The PDK used here is ASAP7 with modified .lib files: the timing, capacitance and power values were changed, while the .lef, .gds and wire RC files are unchanged. All results below are for the modified .lib, and differ from what the original PDK gives.

`config.mk`:
```
export PLATFORM = asap7
export DESIGN_NAME = ram_iface_responder
export DESIGN_NICKNAME = d
export VERILOG_FILES = /design/src/rtl/ram_iface_responder.sv
export SDC_FILE = /design/constraint.sdc
export NUM_CORES = 1
export LEC_CHECK = 0
export BUFFER_PORTS_ARGS = -buffer_cell BUFx2_ASAP7_75t_R
export CAP_MARGIN = 20
export CORE_MARGIN = 2
export CORE_UTILIZATION = 55
export CORNER = WC
export CTS_BUF_LIST = BUFx4_ASAP7_75t_R
export CTS_CLUSTER_DIAMETER = 40
export DETAILED_ROUTE_END_ITERATION = 16
export PLACE_DENSITY = 0.82
export SLEW_MARGIN = 30
export SYNTH_ARGS = -nofsm -noshare
export SYNTH_HDL_FRONTEND = slang
export SYNTH_SLANG_ARGS = --single-unit
export WC_NLDM_LIB_FILES = /design/modified/asap7sc7p5t_AO_RVT_SS_nldm_211120.lib /design/modified/asap7sc7p5t_INVBUF_RVT_SS_nldm_220122.lib /design/modified/asap7sc7p5t_OA_RVT_SS_nldm_211120.lib /design/modified/asap7sc7p5t_SIMPLE_RVT_SS_nldm_211120.lib /design/modified/asap7sc7p5t_SEQ_RVT_SS_nldm_220123.lib
```
`constraint.sdc`:
```
# times in ps, capacitances in fF
create_clock -name clk -period 410 [get_ports clk]
set_input_delay 20.5 -clock clk [delete_from_list [all_inputs] [get_ports clk]]
set_output_delay 20.5 -clock clk [all_outputs]
set_load 0.5 [all_outputs]
```
`src/rtl/ram_iface_responder.sv`:
```
// RAM-side responder for the cache<->RAM FIFO link.
// Pops request words (header + write data) from the request FIFO, runs
// BURST_LEN-word writes or reads on a synchronous single-port RAM, and pushes
// read data, or a single zero write-ack word, into the response FIFO.
module ram_iface_responder #(
  parameter int ADDR_SIZE  = 13,
  parameter int WORD_WIDTH = 16,
  parameter int BURST_LEN  = 4,
  parameter int BURST_LOG2 = 2
) (
  input  logic                            clk,
  input  logic                            reset,
  input  logic                            req_empty,
  input  logic                            req_avalid,
  input  logic                            req_rnw,
  input  logic [ADDR_SIZE-1:0]            req_addr,
  input  logic [WORD_WIDTH-1:0]           req_wdata,
  output logic                            req_rd,
  input  logic                            rsp_full,
  output logic                            rsp_wr,
  output logic [WORD_WIDTH-1:0]           rsp_wdata,
  output logic [ADDR_SIZE+BURST_LOG2-1:0] mem_addr,
  output logic                            mem_we,
  output logic                            mem_re,
  output logic [WORD_WIDTH-1:0]           mem_wdata,
  input  logic [WORD_WIDTH-1:0]           mem_rdata,
  output logic                            busy,
  output logic                            err
);

  typedef enum logic [2:0] {
    IDLE, WR_COLLECT, WR_ACK, RD_ISSUE, RD_WAIT, RD_CAPT
  } state_t;

  localparam logic [BURST_LOG2-1:0] IDX_LAST = BURST_LOG2'(BURST_LEN - 1);
  localparam logic [BURST_LOG2-1:0] IDX_ONE  = BURST_LOG2'(1);

  state_t                 state, state_nx;
  logic [ADDR_SIZE-1:0]   line;
  logic [BURST_LOG2-1:0]  idx;
  logic                   idx_last;
  logic                   rsp_ok;

  assign idx_last = (idx == IDX_LAST);
  // The full flag lags our own push by a cycle, so a push in flight counts as full.
  assign rsp_ok   = !rsp_full && !rsp_wr;

  // State register
  always_ff @(posedge clk or posedge reset) begin
    if (reset) state <= IDLE;
    else       state <= state_nx;
  end

  // Next-state decode
  always_comb begin
    state_nx = state;
    case (state)
      IDLE:
        if (!req_empty && req_avalid) state_nx = req_rnw ? RD_ISSUE : WR_COLLECT;
      WR_COLLECT:
        if (!req_empty) begin
          if (req_avalid)    state_nx = IDLE;     // truncated burst, header served from IDLE
          else if (idx_last) state_nx = WR_ACK;
        end
      WR_ACK:   if (rsp_ok) state_nx = IDLE;
      RD_ISSUE: if (rsp_ok) state_nx = RD_WAIT;
      RD_WAIT:  state_nx = RD_CAPT;
      RD_CAPT:  state_nx = idx_last ? IDLE : RD_ISSUE;
      default:  state_nx = IDLE;
    endcase
  end

  // Combinational outputs: pop strobe and busy flag
  always_comb begin
    req_rd = 1'b0;
    case (state)
      IDLE:       req_rd = !req_empty;
      WR_COLLECT: req_rd = !req_empty && !req_avalid;
      default:    req_rd = 1'b0;
    endcase
    busy = (state != IDLE);
  end

  // Registered datapath: line/idx tracking, RAM strobes and response push
  always_ff @(posedge clk or posedge reset) begin
    if (reset) begin
      line      <= '0;
      idx       <= '0;
      rsp_wr    <= 1'b0;
      rsp_wdata <= '0;
      mem_addr  <= '0;
      mem_we    <= 1'b0;
      mem_re    <= 1'b0;
      mem_wdata <= '0;
      err       <= 1'b0;
    end else begin
      rsp_wr <= 1'b0;
      mem_we <= 1'b0;
      mem_re <= 1'b0;
      err    <= 1'b0;
      case (state)
        IDLE:
          if (!req_empty) begin
            if (!req_avalid) begin
              err <= 1'b1;                      // orphan data word is discarded
            end else begin
              line <= req_addr;
              if (!req_rnw) begin
                mem_addr  <= {req_addr, {BURST_LOG2{1'b0}}};
                mem_wdata <= req_wdata;
                mem_we    <= 1'b1;
                idx       <= IDX_ONE;
              end else begin
                idx <= '0;
              end
            end
          end
        WR_COLLECT:
          if (!req_empty) begin
            if (req_avalid) begin
              err <= 1'b1;
            end else begin
              mem_addr  <= {line, idx};
              mem_wdata <= req_wdata;
              mem_we    <= 1'b1;
              if (!idx_last) idx <= idx + IDX_ONE;
            end
          end
        WR_ACK:
          if (rsp_ok) begin
            rsp_wr    <= 1'b1;
            rsp_wdata <= '0;
          end
        RD_ISSUE:
          if (rsp_ok) begin
            mem_addr <= {line, idx};
            mem_re   <= 1'b1;
          end
        RD_CAPT: begin
          rsp_wdata <= mem_rdata;
          rsp_wr    <= 1'b1;
          idx       <= idx_last ? '0 : idx + IDX_ONE;
        end
        default: ;
      endcase
    end
  end

endmodule

```
`asap7_excerpts/config.mk`:
```
# Some lines of asap7/config.mk
# A value set with ?= is a default, which the design's own settings replace.
export DONT_USE_CELLS          = *x1p*_ASAP7* *xp*_ASAP7*
export DONT_USE_CELLS          += SDF* ICG*
export MIN_ROUTING_LAYER       ?= M2
export MIN_CLK_ROUTING_LAYER   ?= M4
export MAX_ROUTING_LAYER       ?= M7
```
`asap7_excerpts/tech.lef`:
```
# Some lines of asap7/lef/asap7_tech_1x_201209.lef
LAYER M2
  TYPE ROUTING ;
  DIRECTION HORIZONTAL ;
  WIDTH 0.018 ;
  PITCH 0.045 0.036 ;
END M2
LAYER M3
  TYPE ROUTING ;
  DIRECTION VERTICAL ;
  PITCH 0.036 ;
  WIDTH 0.018 ;
END M3
LAYER M4
  TYPE ROUTING ;
  DIRECTION HORIZONTAL ;
  PITCH 0.048 ;
  WIDTH 0.024 ;
END M4
LAYER M5
  TYPE ROUTING ;
  DIRECTION VERTICAL ;
  PITCH 0.048 ;
  WIDTH 0.024 ;
END M5
LAYER M6
  TYPE ROUTING ;
  DIRECTION HORIZONTAL ;
  PITCH 0.064 ;
  WIDTH 0.032 ;
END M6
LAYER M7
  TYPE ROUTING ;
  DIRECTION VERTICAL ;
  PITCH 0.064 ;
  WIDTH 0.032 ;
  TYPE ROUTING ;
  DIRECTION VERTICAL ;
END M7
# Some lines of asap7/lef/asap7sc7p5t_28_R_1x_220121a.lef
SITE asap7sc7p5t
  CLASS CORE ;
  SIZE 0.054 BY 0.270 ;
END asap7sc7p5t
```
`asap7_excerpts/setRC.tcl`:
```
# Some lines of asap7/setRC.tcl
# Resistance in kohm and capacitance in fF, per um of wire. Final timing uses extracted values instead.
set_layer_rc -layer M2 -resistance 4.62311E-02 -capacitance 1.84542E-01
set_layer_rc -layer M3 -resistance 3.63251E-02 -capacitance 1.53955E-01
set_layer_rc -layer M4 -resistance 2.03083E-02 -capacitance 1.89434E-01
set_layer_rc -layer M5 -resistance 1.93005E-02 -capacitance 1.71593E-01
set_layer_rc -layer M6 -resistance 1.18619E-02 -capacitance 1.76146E-01
set_layer_rc -layer M7 -resistance 1.25311E-02 -capacitance 1.47030E-01
set_wire_rc -signal -resistance 3.23151E-02 -capacitance 1.73323E-01
set_wire_rc -clock -resistance 5.13971E-02 -capacitance 1.44549E-01
```
`asap7_excerpts/modified/cells.lib`:
```
/* modified .lib (not the original values) */
/* Excerpt of the modified library that the flow read. It holds, for a selection of cell families,
   the type with the most instances after synthesis of run 1. It also covers part of the worst setup
   path after synthesis of run 1. Delay tables are given for some arcs of that path, cut to the rows
   and columns near its slews and loads. Of an arc's conditions, only those that set its delay on
   the path are kept. Further tables are examples, with their first few index points only. Units and
   nominal conditions, the same in each file, are given once. Everything else is left out. */
/* /design/modified/asap7sc7p5t_AO_RVT_SS_nldm_211120.lib (modified) */
library (asap7sc7p5t_AO_RVT_SS_nldm_211120) {
  delay_model : table_lookup;
  capacitive_load_unit (1,ff);
  leakage_power_unit : "1pW";
  time_unit : "1ps";
  voltage_unit : "1V";
  nom_voltage : 0.63;
  lu_table_template (delay_template_7x7_x1) {
    variable_1 : input_net_transition;
    variable_2 : total_output_net_capacitance;
  }
  cell (AOI21x1_ASAP7_75t_R) {
    area : 0.11664;
    leakage_power () {
      value : 2134.35;
    }
    pin (Y) {
      direction : output;
      function : "(!A1 * !B) + (!A2 * !B)";
      max_capacitance : 23.04;
      timing () {
        related_pin : "B";
        timing_sense : negative_unate;
        timing_type : combinational;
        when : "(A1 * !A2)";
        cell_rise (delay_template_7x7_x1) {
          index_1 ("20, 40");
          index_2 ("0.36, 0.72");
          values ( \
            "18.9437, 21.6219", \
            "23.7655, 27.3003" \
          );
        }
      }
    }
    pin (A1) {
      direction : input;
      capacitance : 1.08092;
    }
    pin (A2) {
      direction : input;
      capacitance : 0.92962;
    }
    pin (B) {
      direction : input;
      capacitance : 1.11967;
    }
  }
}
/* /design/modified/asap7sc7p5t_INVBUF_RVT_SS_nldm_220122.lib (modified) */
library (asap7sc7p5t_INVBUF_RVT_SS_nldm_211120) {
  lu_table_template (delay_template_7x7_x1) {
    variable_1 : input_net_transition;
    variable_2 : total_output_net_capacitance;
  }
  power_lut_template (power_template_7x7_x1) {
    variable_1 : input_transition_time;
    variable_2 : total_output_net_capacitance;
  }
  cell (BUFx2_ASAP7_75t_R) {
    area : 0.0729;
    leakage_power () {
      value : 2112.21;
    }
    pin (Y) {
      direction : output;
      function : "A";
      max_capacitance : 92.16;
    }
    pin (A) {
      direction : input;
      capacitance : 0.562215;
    }
  }
  cell (BUFx5_ASAP7_75t_R) {
    area : 0.11664;
    pin (Y) {
      direction : output;
      function : "A";
      max_capacitance : 184.32;
      timing () {
        related_pin : "A";
        timing_sense : positive_unate;
        timing_type : combinational;
        cell_rise (delay_template_7x7_x1) {
          index_1 ("80, 160, 320");
          index_2 ("2.88, 5.76, 11.52, 23.04");
          values ( \
            "35.8816, 39.1835, 44.79, 55.0727", \
            "47.1403, 50.7234, 56.557, 66.8961", \
            "62.2978, 66.4094, 72.6957, 83.4043" \
          );
        }
      }
    }
    pin (A) {
      direction : input;
      capacitance : 0.652141;
    }
  }
  cell (INVx1_ASAP7_75t_R) {
    area : 0.04374;
    leakage_power () {
      value : 827.375;
    }
    pin (Y) {
      direction : output;
      function : "!A";
      max_capacitance : 46.08;
      internal_power () {
        related_pin : "A";
        rise_power (power_template_7x7_x1) {
          index_1 ("5, 10");
          index_2 ("0.72, 1.44, 2.88");
          values ( \
            "0.0671149, 0.068151, 0.0688875", \
            "0.0651963, 0.0666731, 0.0675413" \
          );
        }
      }
    }
    pin (A) {
      direction : input;
      capacitance : 0.769759;
    }
  }
  cell (INVx3_ASAP7_75t_R) {
    area : 0.0729;
    pin (Y) {
      direction : output;
      function : "!A";
      max_capacitance : 92.16;
      timing () {
        related_pin : "A";
        timing_sense : negative_unate;
        timing_type : combinational;
        cell_fall (delay_template_7x7_x1) {
          index_1 ("20, 40, 80");
          index_2 ("5.76, 11.52");
          values ( \
            "16.9965, 25.2013", \
            "23.0782, 31.9799", \
            "31.6921, 43.9402" \
          );
        }
      }
    }
    pin (A) {
      direction : input;
      capacitance : 2.18409;
    }
  }
}
/* /design/modified/asap7sc7p5t_OA_RVT_SS_nldm_211120.lib (modified) */
library (asap7sc7p5t_OA_RVT_SS_nldm_211120) {
  lu_table_template (delay_template_7x7_x1) {
    variable_1 : input_net_transition;
    variable_2 : total_output_net_capacitance;
  }
  power_lut_template (power_template_7x7_x1) {
    variable_1 : input_transition_time;
    variable_2 : total_output_net_capacitance;
  }
  cell (OA211x2_ASAP7_75t_R) {
    area : 0.11664;
    pin (Y) {
      direction : output;
      function : "(A1 * B * C) + (A2 * B * C)";
      max_capacitance : 92.16;
      timing () {
        related_pin : "B";
        timing_sense : positive_unate;
        timing_type : combinational;
        when : "(A1 * A2 * C)";
        cell_fall (delay_template_7x7_x1) {
          index_1 ("10, 20");
          index_2 ("1.44, 2.88, 5.76");
          values ( \
            "57.631, 64.2299, 74.599", \
            "61.0258, 67.6219, 77.9749" \
          );
        }
      }
    }
    pin (A1) {
      direction : input;
      capacitance : 0.552072;
    }
    pin (A2) {
      direction : input;
      capacitance : 0.587312;
    }
    pin (B) {
      direction : input;
      capacitance : 0.445229;
    }
    pin (C) {
      direction : input;
      capacitance : 0.45769;
    }
  }
  cell (OA21x2_ASAP7_75t_R) {
    area : 0.10206;
    leakage_power () {
      value : 3469;
    }
    pin (Y) {
      direction : output;
      function : "(A1 * B) + (A2 * B)";
      max_capacitance : 92.16;
      internal_power () {
        related_pin : "B";
        when : "(!A1 * A2)";
        rise_power (power_template_7x7_x1) {
          index_1 ("5, 10, 20");
          index_2 ("1.44, 2.88");
          values ( \
            "0.118382, 0.123583", \
            "0.116726, 0.121743", \
            "0.113929, 0.118472" \
          );
        }
      }
    }
    pin (A1) {
      direction : input;
      capacitance : 0.625866;
    }
    pin (A2) {
      direction : input;
      capacitance : 0.662367;
    }
    pin (B) {
      direction : input;
      capacitance : 0.648562;
    }
  }
}
/* /design/modified/asap7sc7p5t_SIMPLE_RVT_SS_nldm_211120.lib (modified) */
library (asap7sc7p5t_SIMPLE_RVT_SS_nldm_211120) {
  lu_table_template (delay_template_7x7_x1) {
    variable_1 : input_net_transition;
    variable_2 : total_output_net_capacitance;
  }
  cell (AND2x2_ASAP7_75t_R) {
    area : 0.08748;
    leakage_power () {
      value : 1716.43;
    }
    pin (Y) {
      direction : output;
      function : "(A * B)";
      max_capacitance : 92.16;
      timing () {
        related_pin : "A";
        timing_sense : positive_unate;
        timing_type : combinational;
        cell_rise (delay_template_7x7_x1) {
          index_1 ("5, 10, 20");
          index_2 ("1.44, 2.88");
          values ( \
            "22.382, 26.8698", \
            "23.5098, 27.9955", \
            "25.5819, 30.0535" \
          );
        }
      }
    }
    pin (A) {
      direction : input;
      capacitance : 0.563845;
    }
    pin (B) {
      direction : input;
      capacitance : 0.617889;
    }
  }
  cell (NAND2x1_ASAP7_75t_R) {
    area : 0.08748;
    leakage_power () {
      value : 897.512;
    }
    pin (Y) {
      direction : output;
      function : "(!A) + (!B)";
      max_capacitance : 46.08;
      timing () {
        related_pin : "B";
        timing_sense : negative_unate;
        timing_type : combinational;
        cell_fall (delay_template_7x7_x1) {
          index_1 ("20, 40, 80");
          index_2 ("0.72, 1.44, 2.88");
          values ( \
            "16.7923, 21.3051, 29.1174", \
            "21.6753, 27.8723, 37.6279", \
            "27.746, 36.2467, 49.7366" \
          );
        }
      }
    }
    pin (A) {
      direction : input;
      capacitance : 1.09138;
    }
    pin (B) {
      direction : input;
      capacitance : 1.09084;
    }
  }
  cell (NOR2x1_ASAP7_75t_R) {
    area : 0.08748;
    leakage_power () {
      value : 960.296;
    }
    pin (Y) {
      direction : output;
      function : "(!A * !B)";
      max_capacitance : 46.08;
      timing () {
        related_pin : "A";
        timing_sense : negative_unate;
        timing_type : combinational;
        cell_rise (delay_template_7x7_x1) {
          index_1 ("5, 10, 20");
          index_2 ("0.72, 1.44, 2.88");
          values ( \
            "9.06405, 12.0866, 18.0658", \
            "10.1249, 13.1699, 19.1736", \
            "11.9614, 15.0292, 21.0694" \
          );
        }
      }
    }
    pin (A) {
      direction : input;
      capacitance : 0.864989;
    }
    pin (B) {
      direction : input;
      capacitance : 0.879202;
    }
  }
  cell (OR2x2_ASAP7_75t_R) {
    area : 0.08748;
    leakage_power () {
      value : 1518.64;
    }
    pin (Y) {
      direction : output;
      function : "(A) + (B)";
      max_capacitance : 92.16;
      timing () {
        related_pin : "A";
        timing_sense : positive_unate;
        timing_type : combinational;
        cell_rise (delay_template_7x7_x1) {
          index_1 ("5, 10, 20");
          index_2 ("1.44, 2.88, 5.76");
          values ( \
            "27.5649, 33.1718, 43.32", \
            "29.5547, 35.1564, 45.3364", \
            "33.325, 38.9122, 49.0678" \
          );
        }
      }
    }
    pin (A) {
      direction : input;
      capacitance : 0.463573;
    }
    pin (B) {
      direction : input;
      capacitance : 0.477085;
    }
  }
  cell (TIEHIx1_ASAP7_75t_R) {
    area : 0.04374;
    leakage_power () {
      value : 1.03824;
    }
    pin (H) {
      direction : output;
      function : "1";
    }
  }
  cell (XOR2x1_ASAP7_75t_R) {
    area : 0.17496;
    leakage_power () {
      value : 3648.61;
    }
    pin (Y) {
      direction : output;
      function : "(A * !B) + (!A * B)";
      max_capacitance : 46.08;
      timing () {
        related_pin : "A";
        timing_sense : positive_unate;
        timing_type : combinational;
        when : "!B";
        cell_rise (delay_template_7x7_x1) {
          index_1 ("5, 10, 20");
          index_2 ("0.72, 1.44");
          values ( \
            "24.7722, 29.7923", \
            "26.5672, 31.5851", \
            "30.161, 35.1193" \
          );
        }
      }
    }
    pin (A) {
      direction : input;
      capacitance : 1.32313;
    }
    pin (B) {
      direction : input;
      capacitance : 1.33035;
    }
  }
}
/* /design/modified/asap7sc7p5t_SEQ_RVT_SS_nldm_220123.lib (modified) */
library (asap7sc7p5t_SEQ_RVT_SS_nldm_220123) {
  lu_table_template (delay_template_7x7) {
    variable_1 : input_net_transition;
    variable_2 : total_output_net_capacitance;
  }
  power_lut_template (passive_power_template_7x1) {
    variable_1 : input_transition_time;
  }
  cell (DFFASRHQNx1_ASAP7_75t_R) {
    area : 0.37908;
    leakage_power () {
      value : 3643.99;
    }
    pin (QN) {
      direction : output;
      function : "IQN";
      max_capacitance : 46.08;
      timing () {
        related_pin : "CLK";
        timing_sense : non_unate;
        timing_type : rising_edge;
        cell_rise (delay_template_7x7) {
          index_1 ("5, 10");
          index_2 ("2.88, 5.76, 11.52");
          values ( \
            "78.5898, 96.6646, 128.087", \
            "80.0905, 98.1647, 129.589" \
          );
        }
      }
    }
    pin (CLK) {
      direction : input;
      capacitance : 0.399263;
      internal_power () {
        when : "(!D * !RESETN * !SETN * !QN)";
        rise_power (passive_power_template_7x1) {
          index_1 ("5, 10, 20");
          values ( \
            "0.2059, 0.204375, 0.20196" \
          );
        }
      }
    }
    pin (D) {
      direction : input;
      capacitance : 0.485586;
    }
    pin (RESETN) {
      direction : input;
      capacitance : 0.647703;
    }
    pin (SETN) {
      direction : input;
      capacitance : 0.944297;
    }
    ff (IQN,IQNN) {
      clear : "!SETN";
      clocked_on : "CLK";
      next_state : "!D";
      preset : "!RESETN";
    }
  }
}
```
The following results are with the modified .lib, not the original.
* Use of the excerpt's cells after synthesis of run 1 *
instances and area
  library cell                   count  total area (um^2)
  DFFASRHQNx1                    69     26.157
  INVx1                          62     2.712
  OA21x2                         31     3.164
  NAND2x1                        28     2.449
  AOI21x1                        18     2.100
  OR2x2                          18     1.575
  OA211x2                        14     1.633
  BUFx2                          8      0.583
  AND2x2                         5      0.437
  NOR2x1                         2      0.175
  XOR2x1                         1      0.175
  BUFx5                          1      0.117
  INVx3                          1      0.073
  TIEHIx1                        1      0.044
  types not in the excerpt (20)  55     6.284
  total                          314    47.677

* Cell delays on the worst setup path before layout of run 1 *
No wires, ideal clock.

launch
  path kind = reg-to-reg
  clock arrival at the launching flip-flop = 0.0 ps

arcs
  library cell  arc        edges         slew at the input (ps)  load (fF)  cell delay (ps)  output arrival (ps)
  DFFASRHQNx1   CLK to QN  rise to rise  0.0                     5.08       90.9             90.9
  INVx3         A to Y     rise to fall  74.3                    6.81       32.6             123.5
  NAND2x2       A to Y     fall to rise  34.9                    8.85       61.6             185.1
  BUFx5         A to Y     rise to rise  93.3                    9.68       44.9             230.1
  NAND2x1       B to Y     rise to fall  25.9                    0.44       16.3             246.3
  OA211x2       B to Y     fall to fall  16.4                    1.12       58.3             304.7
  AOI21x1       B to Y     fall to rise  24.2                    0.49       21.0             325.6

end of the path
  data arrival time = 325.6 ps
  required time = 379.8 ps
  slack = 54.1 ps

The following results are with the modified .lib, not the original.
==> results.md, run 1 <==
- Result of the run: completed
- Setup repair after global routing missed its margin: no
- Via count of the first global-routing pass: ~3400
- Final RePlAce weighted congestion: 0.551
- Global-route total usage across every layer: between 7 and 8%
- Final #Nets: approximately 570
- PD cells: ~12000 mW/mm^2
- Number of instances in the synthesized netlist: between 300 and 400
- Post-route total power: about 0.00073 W
- Worst skew pair latency: ~58 ps
- Buffer cell driving the clock tree root: BUFx4
- First-pass iteration count of the detailed router: 4
- ANT cells: 0
- Complex-gate fraction of the synthesized area: between 20% and 30%
- Initial cell density of the core: 57.9%
- Portion of the post-synthesis area used by sequential elements: 54.9%
- Post-CTS setup buffers: 0
- Top cell type's share of synthesized area: between 50% and 60%
- Post-route DRC: 0
- Worst IR Drop VDD: 3.71 mV
- Fraction of synthesized cell area in xor and xnor cells: less than 1%
- Placeable core region: around 82 um^2
- Max-slew violations: 0
- Endpoint required time on the critical path: 441 ps
- Crit path kind: register to register
- Die area: approximately 180 um^2
- Number of antenna-violating nets in the routed design: 0
- Signed area change from the synthesized netlist to the final layout: 32.4%
- Cts bufs inserted: 9
- Distinct cells, synth: 34
- DR vias: 3684
- Setup_tns: 0 ps
- TritonCTS clock tree: done
- FMAX: 2610 MHz
- HPWL Detailed: 815 um
- Fraction of final layout cells sized beyond drive strength 1: between 40% and 50%
- Proportion of synthesized flip-flops having asynchronous set or reset: 100%
- Number of buffers inserted by hold repair at cts: 31
- CTS Sinks: between 60 and 70
- Cts repair resizes: 0
- First-pass GRT wire length: around 1.7 mm
- Most common cell after layout, fill and taps aside: BUFx2
- P_leak: between 600 and 700 nW
- Data arrival time of the critical path: 415 ps
- Worst-case clock buffer depth: 2
- Path class of the lowest-slack min-delay path: input port to register
- Port Buffers: just over 100
- Detailed router's first-iteration violation count: slightly above 90
- Actual slew at the worst max-slew pin: 151 ps
- Post-detailed-route wirelength per cell: around 1.9 um
- Final number of setup-violating endpoints: 0
- Largest area contributor in the synthesized netlist: DFFASRHQNx1
- Critical Path End Type: register
- Final critical path time including I/O delays and setup: ~380 ps
- Netlist Area Pre-Place: approximately 48 um^2
- Kind of start point of the critical path: register
- Dominant synthesized flop cell: DFFASRHQNx1
- Detailed Route WL: 1.10 mm
- Slew Limit Headroom: around 53%
- Most used cells in the layout excluding fill and tap cells: BUFx2, DFFASRHQNx1, TIEHIx1, INVx1, OA21x2
- Number of levels the H-tree was split into: 3
- Pin count of the biggest net entering global routing: 44
- Post-detailed-route via-to-cell ratio: 6.21
- Main combinational cell family by area after synthesis: compound AO/OA/AOI/OAI gates
- Die span in x: roughly 13 um
- Total number of placement rows: 33
- Post-synthesis simple-gate area fraction: roughly 13%
- GR Overflow Total: 0
- Synth warn: 1
- Final count of hold timing violations: 0
- Cells taking the most area after synthesis: DFFASRHQNx1, OA21x2, INVx1
- Clk slew on worst S/H paths: between 20 and 25 ps
- Worst clock skew: 3.46 ps
- Adder-Cell Fraction of Synth Area: 0%
- Max Cap Viol: 0
- #FFs+latches synth: 69
- Fill cells: around 410
- Final cycle utilization of the critical path: 93.5%
- Die Ht: roughly 13 um
- Mean area per synthesized cell: about 0.15 um^2
- Max Fanout on Critical Path: 26
- Number of top-level design ports: 104
[area by class of cell]
| type | count | area, um^2 | share of cell area (%) |
|---|---|---|---|
| inverter | 64 | 2.86 | 4.53 |
| clock buffer | 10 | 1.02 | 1.62 |
| clock inverter | 5 | 0.306 | 0.485 |
| sequential | 69 | 26.2 | 41.4 |
| tie | 69 | 3.02 | 4.78 |
| tap | 66 | 1.92 | 3.05 |
| multi-input combinational | 164 | 17.1 | 27.2 |
| timing repair buffer | 146 | 10.7 | 17.0 |
[metal layers]
| metal | wire [um] | GRT usage, % | up-vias |
|---|---|---|---|
| M3 | 524 | 14.4 | 305 |
| M4 | 146 | 3.59 | 57 |
| M2 | 368 | 15.2 | 1939 |
| M6 | 0 | 0 | 0 |
| M5 | 61 | 3.52 | 0 |
| M7 | 0 | 0 | - |
| M1 | - | - | 1383 |
[worst paths after layout]
path	start	endpoint	slack, ps	cells after the start
max	state[0]	mem_addr[8]	27	7
min	req_avalid	err	5	3
max reg2reg	state[0]	mem_addr[8]	27	7
min reg2reg	mem_addr[4]	mem_addr[4]	74	1
max in group asynchronous	reset	mem_addr[13]	277	4
min in group asynchronous	reset	mem_wdata[7]	15	3
[cells by family (layout without fill, tap and decap cells)]
kind of cell / count (synthesis) / after routing
and+or+nand+nor: 70 / 70
xor gates and xnor gates: 1 / 1
DFF: 69 / 69
other: 1 / 69
buffers and inverters: 80 / 225
AOI/OAI and AO/OA: 93 / 93
[cells in the mapped netlist (2+ instances only)]
cell type,number
AO221x1,2
OR2x2,18
OR3x1,2
DFFASRHQNx1,69
NOR2x1,2
NAND2x1,28
OA21x2,31
BUFx6f,3
AOI21x1,18
AND2x2,5
OA211x2,14
AO32x1,17
NAND2x2,2
BUFx2,8
AO21x1,3
AND3x1,5
OAI21x1,3
BUFx3,4
INVx1,62
AND4x1,4
[power by group]
| part | switching (W) | internal (W) | leakage, nW |
|---|---|---|---|
| Combinational | 0.000193 | 0.000158 | 425 |
| Clock | 0.0000508 | 0.0000336 | 23.0 |
| Sequential | 0.0000406 | 0.000254 | 155 |
[sequential cells by signal, summed over array words and instances, names as in the netlist]
signal     cells
line          13
rsp_wdata     16
mem_we         1
mem_re         1
mem_addr      15
idx            2
state          3
mem_wdata     16
err            1
rsp_wr         1
[per-stage QoR]
stage	utilization, %	area [um^2]	hold WS [ps]	cells	worst slack (ps)
detailed placement	72.4	59.5	59.8	547	32.7
global route	76.7	63.1	4.11	593	15.0
finish	76.7	63.1	5.15	593	26.6
CTS	76.7	63.1	2.68	593	32.8
global placement	72.4	59.5	59.0	547	37.9
floorplan	-	50.7	32.0	382	54.1
[worst max-delay path, stage by stage, from the launching register on]
cell,delay (ps)
DFFASRHQNx1,65
BUFx2,46
INVx3,33
NAND2x2,36
BUFx3,53
NAND2x1,27
OA211x2,64
AOI21x1,22
Power figures use the tool's default switching activity.
==> run 2: changes to the inputs <==
--- a/config.mk
+++ b/config.mk
@@ -5,10 +5,11 @@
 export SDC_FILE = /design/constraint.sdc
 export NUM_CORES = 1
 export LEC_CHECK = 0
+export ABC_AREA = 1
 export BUFFER_PORTS_ARGS = -buffer_cell BUFx2_ASAP7_75t_R
 export CAP_MARGIN = 20
 export CORE_MARGIN = 2
-export CORE_UTILIZATION = 55
+export CORE_UTILIZATION = 57
 export CORNER = WC
 export CTS_BUF_LIST = BUFx4_ASAP7_75t_R
 export CTS_CLUSTER_DIAMETER = 40
The following results are with the modified .lib, not the original.
==> results.md, run 2 <==
- Post-route DRC: 0 (unchanged)
- Most used cells in the layout excluding fill and tap cells: BUFx2, INVx1, NOR2x1, DFFASRHQNx1, TIEHIx1
- TritonCTS clock tree: done
- First-pass GRT wire length: 1.91 mm (+12%)
- Cell Count Post-Placement: 655 (+20%)
- Critical Path End Type: output port
- Signed area change from the synthesized netlist to the final layout: 26.9%
- Worst-case clock buffer depth: 2 (unchanged)
- Detailed router's first-iteration violation count: 91 (unchanged)
- Setup repair after global routing missed its margin: no
- Layer with the highest usage: M2
- Final #Nets: 689 (+20%)
- PD cells: 12100 mW/mm^2 (+4.8%)
- Global routing usage on M3: 14.2% (-0.15 points)
- Detailed Route WL: 1.18 mm (+7.2%)
- M4 routing resource usage after global routing: 3.60% (+0.0064 points)
- Dominant synthesized flop cell: DFFASRHQNx1
- GR Overflow Total: 0 (unchanged)
- Die Ht: 14.2 um (+7.1%)
- Kind of start point of the critical path: register
- Die area: 203 um^2 (+15%)
- Post-CTS setup buffers: 0 (unchanged)
- Global-route total usage across every layer: 7.29% (-0.16 points)
- Mean area per synthesized cell: 0.144 um^2 (-5.4%)
- Slew Limit Headroom: 38.1% (-15 points)
- Min-Delay Endpoint: rsp_wdata[0]
- Max Cap Viol: 0 (unchanged)
- Cts bufs inserted: 9 (unchanged)
- Fill cells: 506 (+22%)
- Clk slew on worst S/H paths: 22 ps (about the same)
- Critical Path Max Stage Delay: 114 ps (+49 ps)
- Post-detailed-route via-to-cell ratio: 5.64 (-9.3%)
- Launch point of the worst hold path: mem_rdata[0]
- Endpoint required time on the critical path: 390 ps (-52 ps)
- Via count of the first global-routing pass: 3959 (+15%)
- Data arrival time of the critical path: 354 ps (-61 ps)
- Number of instances in the synthesized netlist: 417 (+33%)
- #FFs+latches synth: 69 (unchanged)
- Buffer cell driving the clock tree root: BUFx4
- Final count of hold timing violations: 0 (unchanged)
- Result of the run: completed
- Final cycle utilization of the critical path: 91.3% (-2.2 points)
- Post-detailed-route wirelength per cell: 1.65 um (-11%)
- Most common cell after layout, fill and taps aside: BUFx2
- Fraction of final layout cells sized beyond drive strength 1: 38.9% (-5.8 points)
- HPWL Detailed: 888 um (+8.9%)
- Path class of the lowest-slack min-delay path: input port to register
- Worst skew pair latency: 59 ps (about the same)
- Total number of placement rows: 37 (+12%)
- Buffering stage count on the worst path with inverters included: 1 (-2)
- Critical Path Stages: 4 (-3)
- Max-slew violations: 0 (unchanged)
- Post-route total power: 0.000922 W (+26%)
- P_leak: 663 nW (+9.9%)
- Dominant delay contributor by cell family on the critical path: simple AND/OR/NAND/NOR gates
- Instance count along the most critical hold path: 4 (+1)
- Largest area contributor in the synthesized netlist: DFFASRHQNx1
- Netlist Area Pre-Place: 59.9 um^2 (+26%)
- Critical register-to-register path endpoint: mem_addr[8]
- Distinct cells, synth: 27 (-21%)
- Non-filler instance count after layout: 716 (+21%)
- Registers with the most flip-flops: mem_wdata (16), rsp_wdata (16), mem_addr (15)
- First-pass iteration count of the detailed router: 4 (unchanged)
- Final critical path time including I/O delays and setup: 374 ps (-9.01 ps)
- Top cell type's share of synthesized area: 43.7% (-11 points)
- Portion of the post-synthesis area used by sequential elements: 43.7% (-11 points)
- Internal reg-to-reg setup slack: 52 ps (+25 ps)
- Number of levels the H-tree was split into: 3 (unchanged)
- Max Fanout on Critical Path: 5 (-81%)
- Number of antenna-violating nets in the routed design: 0 (unchanged)
- Cells traversed along the worst timing path: NAND2x1, NOR3x1, OA21x2, BUFx2
- Worst clock skew: 4.63 ps (+1.16 ps)
- ANT cells: 0 (unchanged)
- Placeable core region: 101 um^2 (+23%)
- Port Buffers: 103 (unchanged)
- Worst IR Drop VDD: 5.66 mV (+53%)
- Reg2reg start: state[2]
- Final RePlAce weighted congestion: 0.561 (+1.8%)
- GR Layer Usage M2: 14.8% (-0.37 points)
- Setup_tns: 0 ps (unchanged)
- Worst-case reg-to-reg path depth: 9 (+2)
- FMAX: 2670 MHz (+2.4%)
- Die span in x: 14.2 um (+7.1%)
- Crit path kind: register to output port
- DR vias: 4035 (+9.5%)
- Pin count of the biggest net entering global routing: 70 (+59%)
- Cells taking the most area after synthesis: DFFASRHQNx1, NOR2x1, NOR2x2
- Initial cell density of the core: 59.0% (+1.1 points)
- Actual slew at the worst max-slew pin: 198 ps (+47.1 ps)
- Synth warn: 1 (unchanged)
- Number of top-level design ports: 104 (unchanged)
- Proportion of synthesized flip-flops having asynchronous set or reset: 100% (unchanged)
- CTS Sinks: 69 (unchanged)
- Most instantiated cells after synthesis: INVx1, NOR2x1, DFFASRHQNx1
- Cell with the largest stage delay on the worst path: DFFASRHQNx1
- Final number of setup-violating endpoints: 0 (unchanged)
==> run 2: cell count changes in the layout (fill, tap and decap cells not counted), sizes merged, moves of 9 or more <==
cell   change
NOR2     +133
OA21      -30
NOR3      +29
INV       +28
NAND2     -27
OR2       -18
AO32      -17
AND2      +16
OA211     -14
AOI21     +12
BUF       +10
AO21       +9
==> run 2: logic make-up (layout without fill, tap and decap cells) <==
family	after synthesis	count (layout)	synth area share, %
simple gates	195	195	37.8
other cells	1	69	0.0730
buf+inv	106	263	10.1
flops	69	69	43.7
compound gates	46	46	8.35
==> run 2: worst reg2reg max path: cells and delay by family (launching register included) <==
family | cells | stage delay [ps]
AND/OR/NAND/NOR | 7 | 168
flip-flops | 1 | 114
buffers and inverters | 2 | 51
==> run 2: per-stage QoR <==
step                      cell area (um^2)  worst slack [ps]  util [%]  hold slack [ps]
after floorplan                       62.9              85.9         -             19.0
after global placement                71.3              64.2      70.3             37.6
after detailed placement              71.3              56.7      70.3             38.2
after CTS                             76.0              35.7      74.9             1.48
after global routing                  76.0              23.3      74.9             1.11
final                                 76.0              35.6      74.9             2.90
==> run 2: worst max path at each step <==
stage / end / start / slack, ps
2_1_floorplan: mem_addr[2] / state[2] / 86
3_3_place_gp: mem_addr[14] / state[2] / 64
5_1_grt: req_rd / state[2] / 23
3_5_place_dp: mem_addr[5] / state[2] / 57
4_1_cts: req_rd / state[2] / 36
6_report: req_rd / state[2] / 36
==> run 2: where the power goes <==
part	switching [W]	total [W]	internal (W)
clock	0.0000498	0.0000857	0.0000359
combinational	0.000341	0.000541	0.000199
sequential	0.0000403	0.000296	0.000255
total	0.000431	0.000922	0.000490
==> run 2: cell type report <==
class | instances | area [um^2] | share of cell area [%]
Multi-Input combinational cell | 241 | 27.6 | 36.3
Sequential cell | 69 | 26.2 | 34.4
Timing Repair Buffer | 155 | 11.3 | 14.9
Inverter | 93 | 4.42 | 5.81
Tie cell | 69 | 3.02 | 3.97
Tap cell | 74 | 2.16 | 2.84
Clock buffer | 11 | 1.12 | 1.48
Clock inverter | 4 | 0.190 | 0.249
==> run 2: timing repair <==
action | CTS | global route
hold buffers | 46 | 0
resized for setup | 0 | 0
hold endpoints to repair | 30 | 0
==> run 2: routing by layer <==
metal | routed length [um] | up-vias | part of all wire [%]
M7 | 0 | - | 0
M6 | 3 | 0 | 0.25
M5 | 78 | 3 | 6.6
M4 | 122 | 64 | 10
M3 | 561 | 210 | 48
M2 | 412 | 2158 | 35
M1 | - | 1600 | -
==> run 3: changes to the inputs <==
==> constraint.sdc (replaced) <==
# times in ps, capacitances in fF
create_clock -name clk -period 410 [get_ports clk]
set_input_delay 20.5 -clock clk [delete_from_list [all_inputs] [get_ports clk]]
set_output_delay 20.5 -clock clk [all_outputs]
set_load 5 [all_outputs]
The following results are with the modified .lib, not the original.
==> results.md, run 3 (synthesis gave the netlist of run 2 again) <==
- Dominant delay contributor by cell family on the critical path: simple AND/OR/NAND/NOR gates
- First-pass GRT wire length: 1.92 mm (+0.58%)
- Worst clock skew: 4.81 ps (+0.182 ps)
- Fraction of final layout cells sized beyond drive strength 1: 39.2% (+0.28 points)
- Max Cap Viol: 0 (unchanged)
- CTS Sinks: 69 (unchanged)
- Post-detailed-route wirelength per cell: 1.65 um (+0.34%)
- Worst-case clock buffer depth: 2 (unchanged)
- Max Fanout on Critical Path: 5 (unchanged)
- Final #Nets: 692 (+0.44%)
- Detailed Route WL: 1.19 mm (+0.76%)
- Detailed router's first-iteration violation count: 84 (-7.7%)
- Net switching share of the total power: 51.8% (+5.1 points)
- FMAX: 2620 MHz (-1.9%)
- Clock network fraction of design power: 8.3% (-1.0 points)
- Max-slew violations: 0 (unchanged)
- Worst setup timing slack at the placement stage: 57.5 ps (+0.746 ps)
- DR vias: 3996 (-0.97%)
- Post-CTS setup buffers: 0 (unchanged)
- Registers with the most flip-flops: mem_wdata (16), rsp_wdata (16), mem_addr (15)
- Path class of the lowest-slack min-delay path: input port to register
- Placeable core region: 101 um^2 (unchanged)
- Kind of start point of the critical path: register
- Result of the run: completed
- Share of power burned in registers: 28.9% (-3.2 points)
- Worst IR Drop VDD: 5.98 mV (+5.6%)
- Worst skew pair latency: 59 ps (about the same)
- Worst path setup slack after routing: 28.5 ps (-7.14 ps)
- Final cycle utilization of the critical path: 93.0% (+1.7 points)
- Initial cell density of the core: 59.0% (unchanged)
- Critical Path End Type: output port
- Cell with the largest stage delay on the worst path: DFFASRHQNx1
- Signed area change from the synthesized netlist to the final layout: 27.3%
- Pin count of the biggest net entering global routing: 70 (unchanged)
- Crit path kind: register to output port
- Endpoint required time on the critical path: 390 ps (about the same)
- PD cells: 13400 mW/mm^2 (+11%)
- Number of antenna-violating nets in the routed design: 0 (unchanged)
- Routed M4 length: 141 um (+16%)
- Cts bufs inserted: 9 (unchanged)
- Actual slew at the worst max-slew pin: 201 ps (+2.54 ps)
- Combined area of the multi-input logic cells: 27.6 um^2 (unchanged)
- Slew Limit Headroom: 37.3% (-0.79 points)
- Post-detailed-route via-to-cell ratio: 5.56 (-1.4%)
- Final critical path time including I/O delays and setup: 381 ps (+7.14 ps)
- Area after detailed placement: 71.3 um^2 (unchanged)
- P_leak: 666 nW (+0.48%)
- TritonCTS clock tree: done
- Setup_tns: 0 ps (unchanged)
- Cts repair resizes: 0 (unchanged)
- Via count of the first global-routing pass: 3997 (+0.96%)
- Comb pwr share: 62.7% (+4.1 points)
- Final RePlAce weighted congestion: 0.560 (-0.20%)
- Total number of placement rows: 37 (unchanged)
- Port Buffers: 103 (unchanged)
- Global-route total usage across every layer: 7.33% (+0.041 points)
- Buffering stage count on the worst path with inverters included: 1 (unchanged)
- Die span in x: 14.2 um (unchanged)
- Int Power: 0.000493 W (+0.52%)
- HPWL Detailed: 882 um (-0.61%)
- Number of levels the H-tree was split into: 3 (unchanged)
- Combined flip-flop and latch cell area: 26.2 um^2 (unchanged)
- Most used cells in the layout excluding fill and tap cells: BUFx2, INVx1, NOR2x1, DFFASRHQNx1, TIEHIx1
- Number of top-level design ports: 104 (unchanged)
- Final number of setup-violating endpoints: 0 (unchanged)
- Die area: 203 um^2 (unchanged)
- Total net switching power: 0.000531 W (+23%)
- Data arrival time of the critical path: 361 ps (+7 ps)
- ANT cells: 0 (unchanged)
- First-pass iteration count of the detailed router: 3 (-1)
- Critical Path Max Stage Delay: 113 ps (about the same)
- Fill cells: 526 (+4.0%)
- Post-route design area: 76.2 um^2 (+0.29%)
- Post-route total power: 0.00102 W (+11%)
- Die Ht: 14.2 um (unchanged)
- Wire length on M3: 568 um (+1.2%)
- Post-route DRC: 0 (unchanged)
- Number of buffers inserted by hold repair at cts: 46 (unchanged)
- Setup repair after global routing missed its margin: no
- Buffer cell driving the clock tree root: BUFx4
- Sum of routed wire segments on M2: 404 um (-1.9%)
- Final count of hold timing violations: 0 (unchanged)
- Cells traversed along the worst timing path: NAND2x1, NOR3x1, OA21x2, BUFx2
- Most common cell after layout, fill and taps aside: BUFx2
- GR Overflow Total: 0 (unchanged)
- Clk slew on worst S/H paths: 23 ps (about the same)
## run 3: cell types whose count changed in the layout (fill, tap and decap cells not counted)
| cell | before | now |
|---|---|---|
| BUFx2 | 154 | 157 |
## run 3: worst paths after layout
kind	start	endpoint	slack (ps)	depth (start not counted)
max	state[2]	req_rd	29	4
min reg2reg	mem_addr[11]	mem_addr[11]	77	3
min in group asynchronous	reset	rsp_wdata[6]	10	2
max reg2reg	state[2]	mem_addr[5]	50	9
min	mem_rdata[13]	rsp_wdata[13]	2	4
max in group asynchronous	reset	mem_wdata[7]	349	2
## run 3: per-layer routing
| metal | up-vias | track usage, % |
|---|---|---|
| M1 | 1606 | - |
| M7 | - | 0 |
| M3 | 227 | 14.1 |
| M2 | 2095 | 14.8 |
| M6 | 0 | 0 |
| M4 | 66 | 4.33 |
| M5 | 2 | 2.85 |
## run 3: per-stage QoR
step | hold slack [ps] | cells | utilization (%)
2_1_floorplan | 19.0 | 485 | -
3_3_place_gp | 37.5 | 655 | 70.3
3_5_place_dp | 38.1 | 655 | 70.3
4_1_cts | 0.574 | 716 | 74.9
5_1_grt | 0.192 | 719 | 75.1
6_report | 2.16 | 719 | 75.1
## run 3: cell type report
class                      instances  area share (%)
clock inverter                     4           0.249
clock buffer                      11            1.47
tap                               74            2.83
tie                               69            3.96
inverter                          93            5.80
sequential                        69            34.3
multi-input combinational        241            36.2
timing repair buffer             158            15.1
## run 3: worst register-to-register path: cells and delay by family (launching register included)
family | cells | stage delay (ps)
DFF | 1 | 113
and+or+nand+nor | 7 | 169
buffers and inverters | 2 | 51
## run 3: power groups by stage
stage / combinational, W / sequential [W] / clock (W)
3_5_place_dp: 0.000640 / 0.000300 / 0
3_3_place_gp: 0.000631 / 0.000298 / 0
2_1_floorplan: 0.000554 / 0.000295 / 0
4_1_cts: 0.000648 / 0.000297 / 0.0000867
6_report: 0.000643 / 0.000297 / 0.0000853
5_1_grt: 0.000678 / 0.000301 / 0.0000921
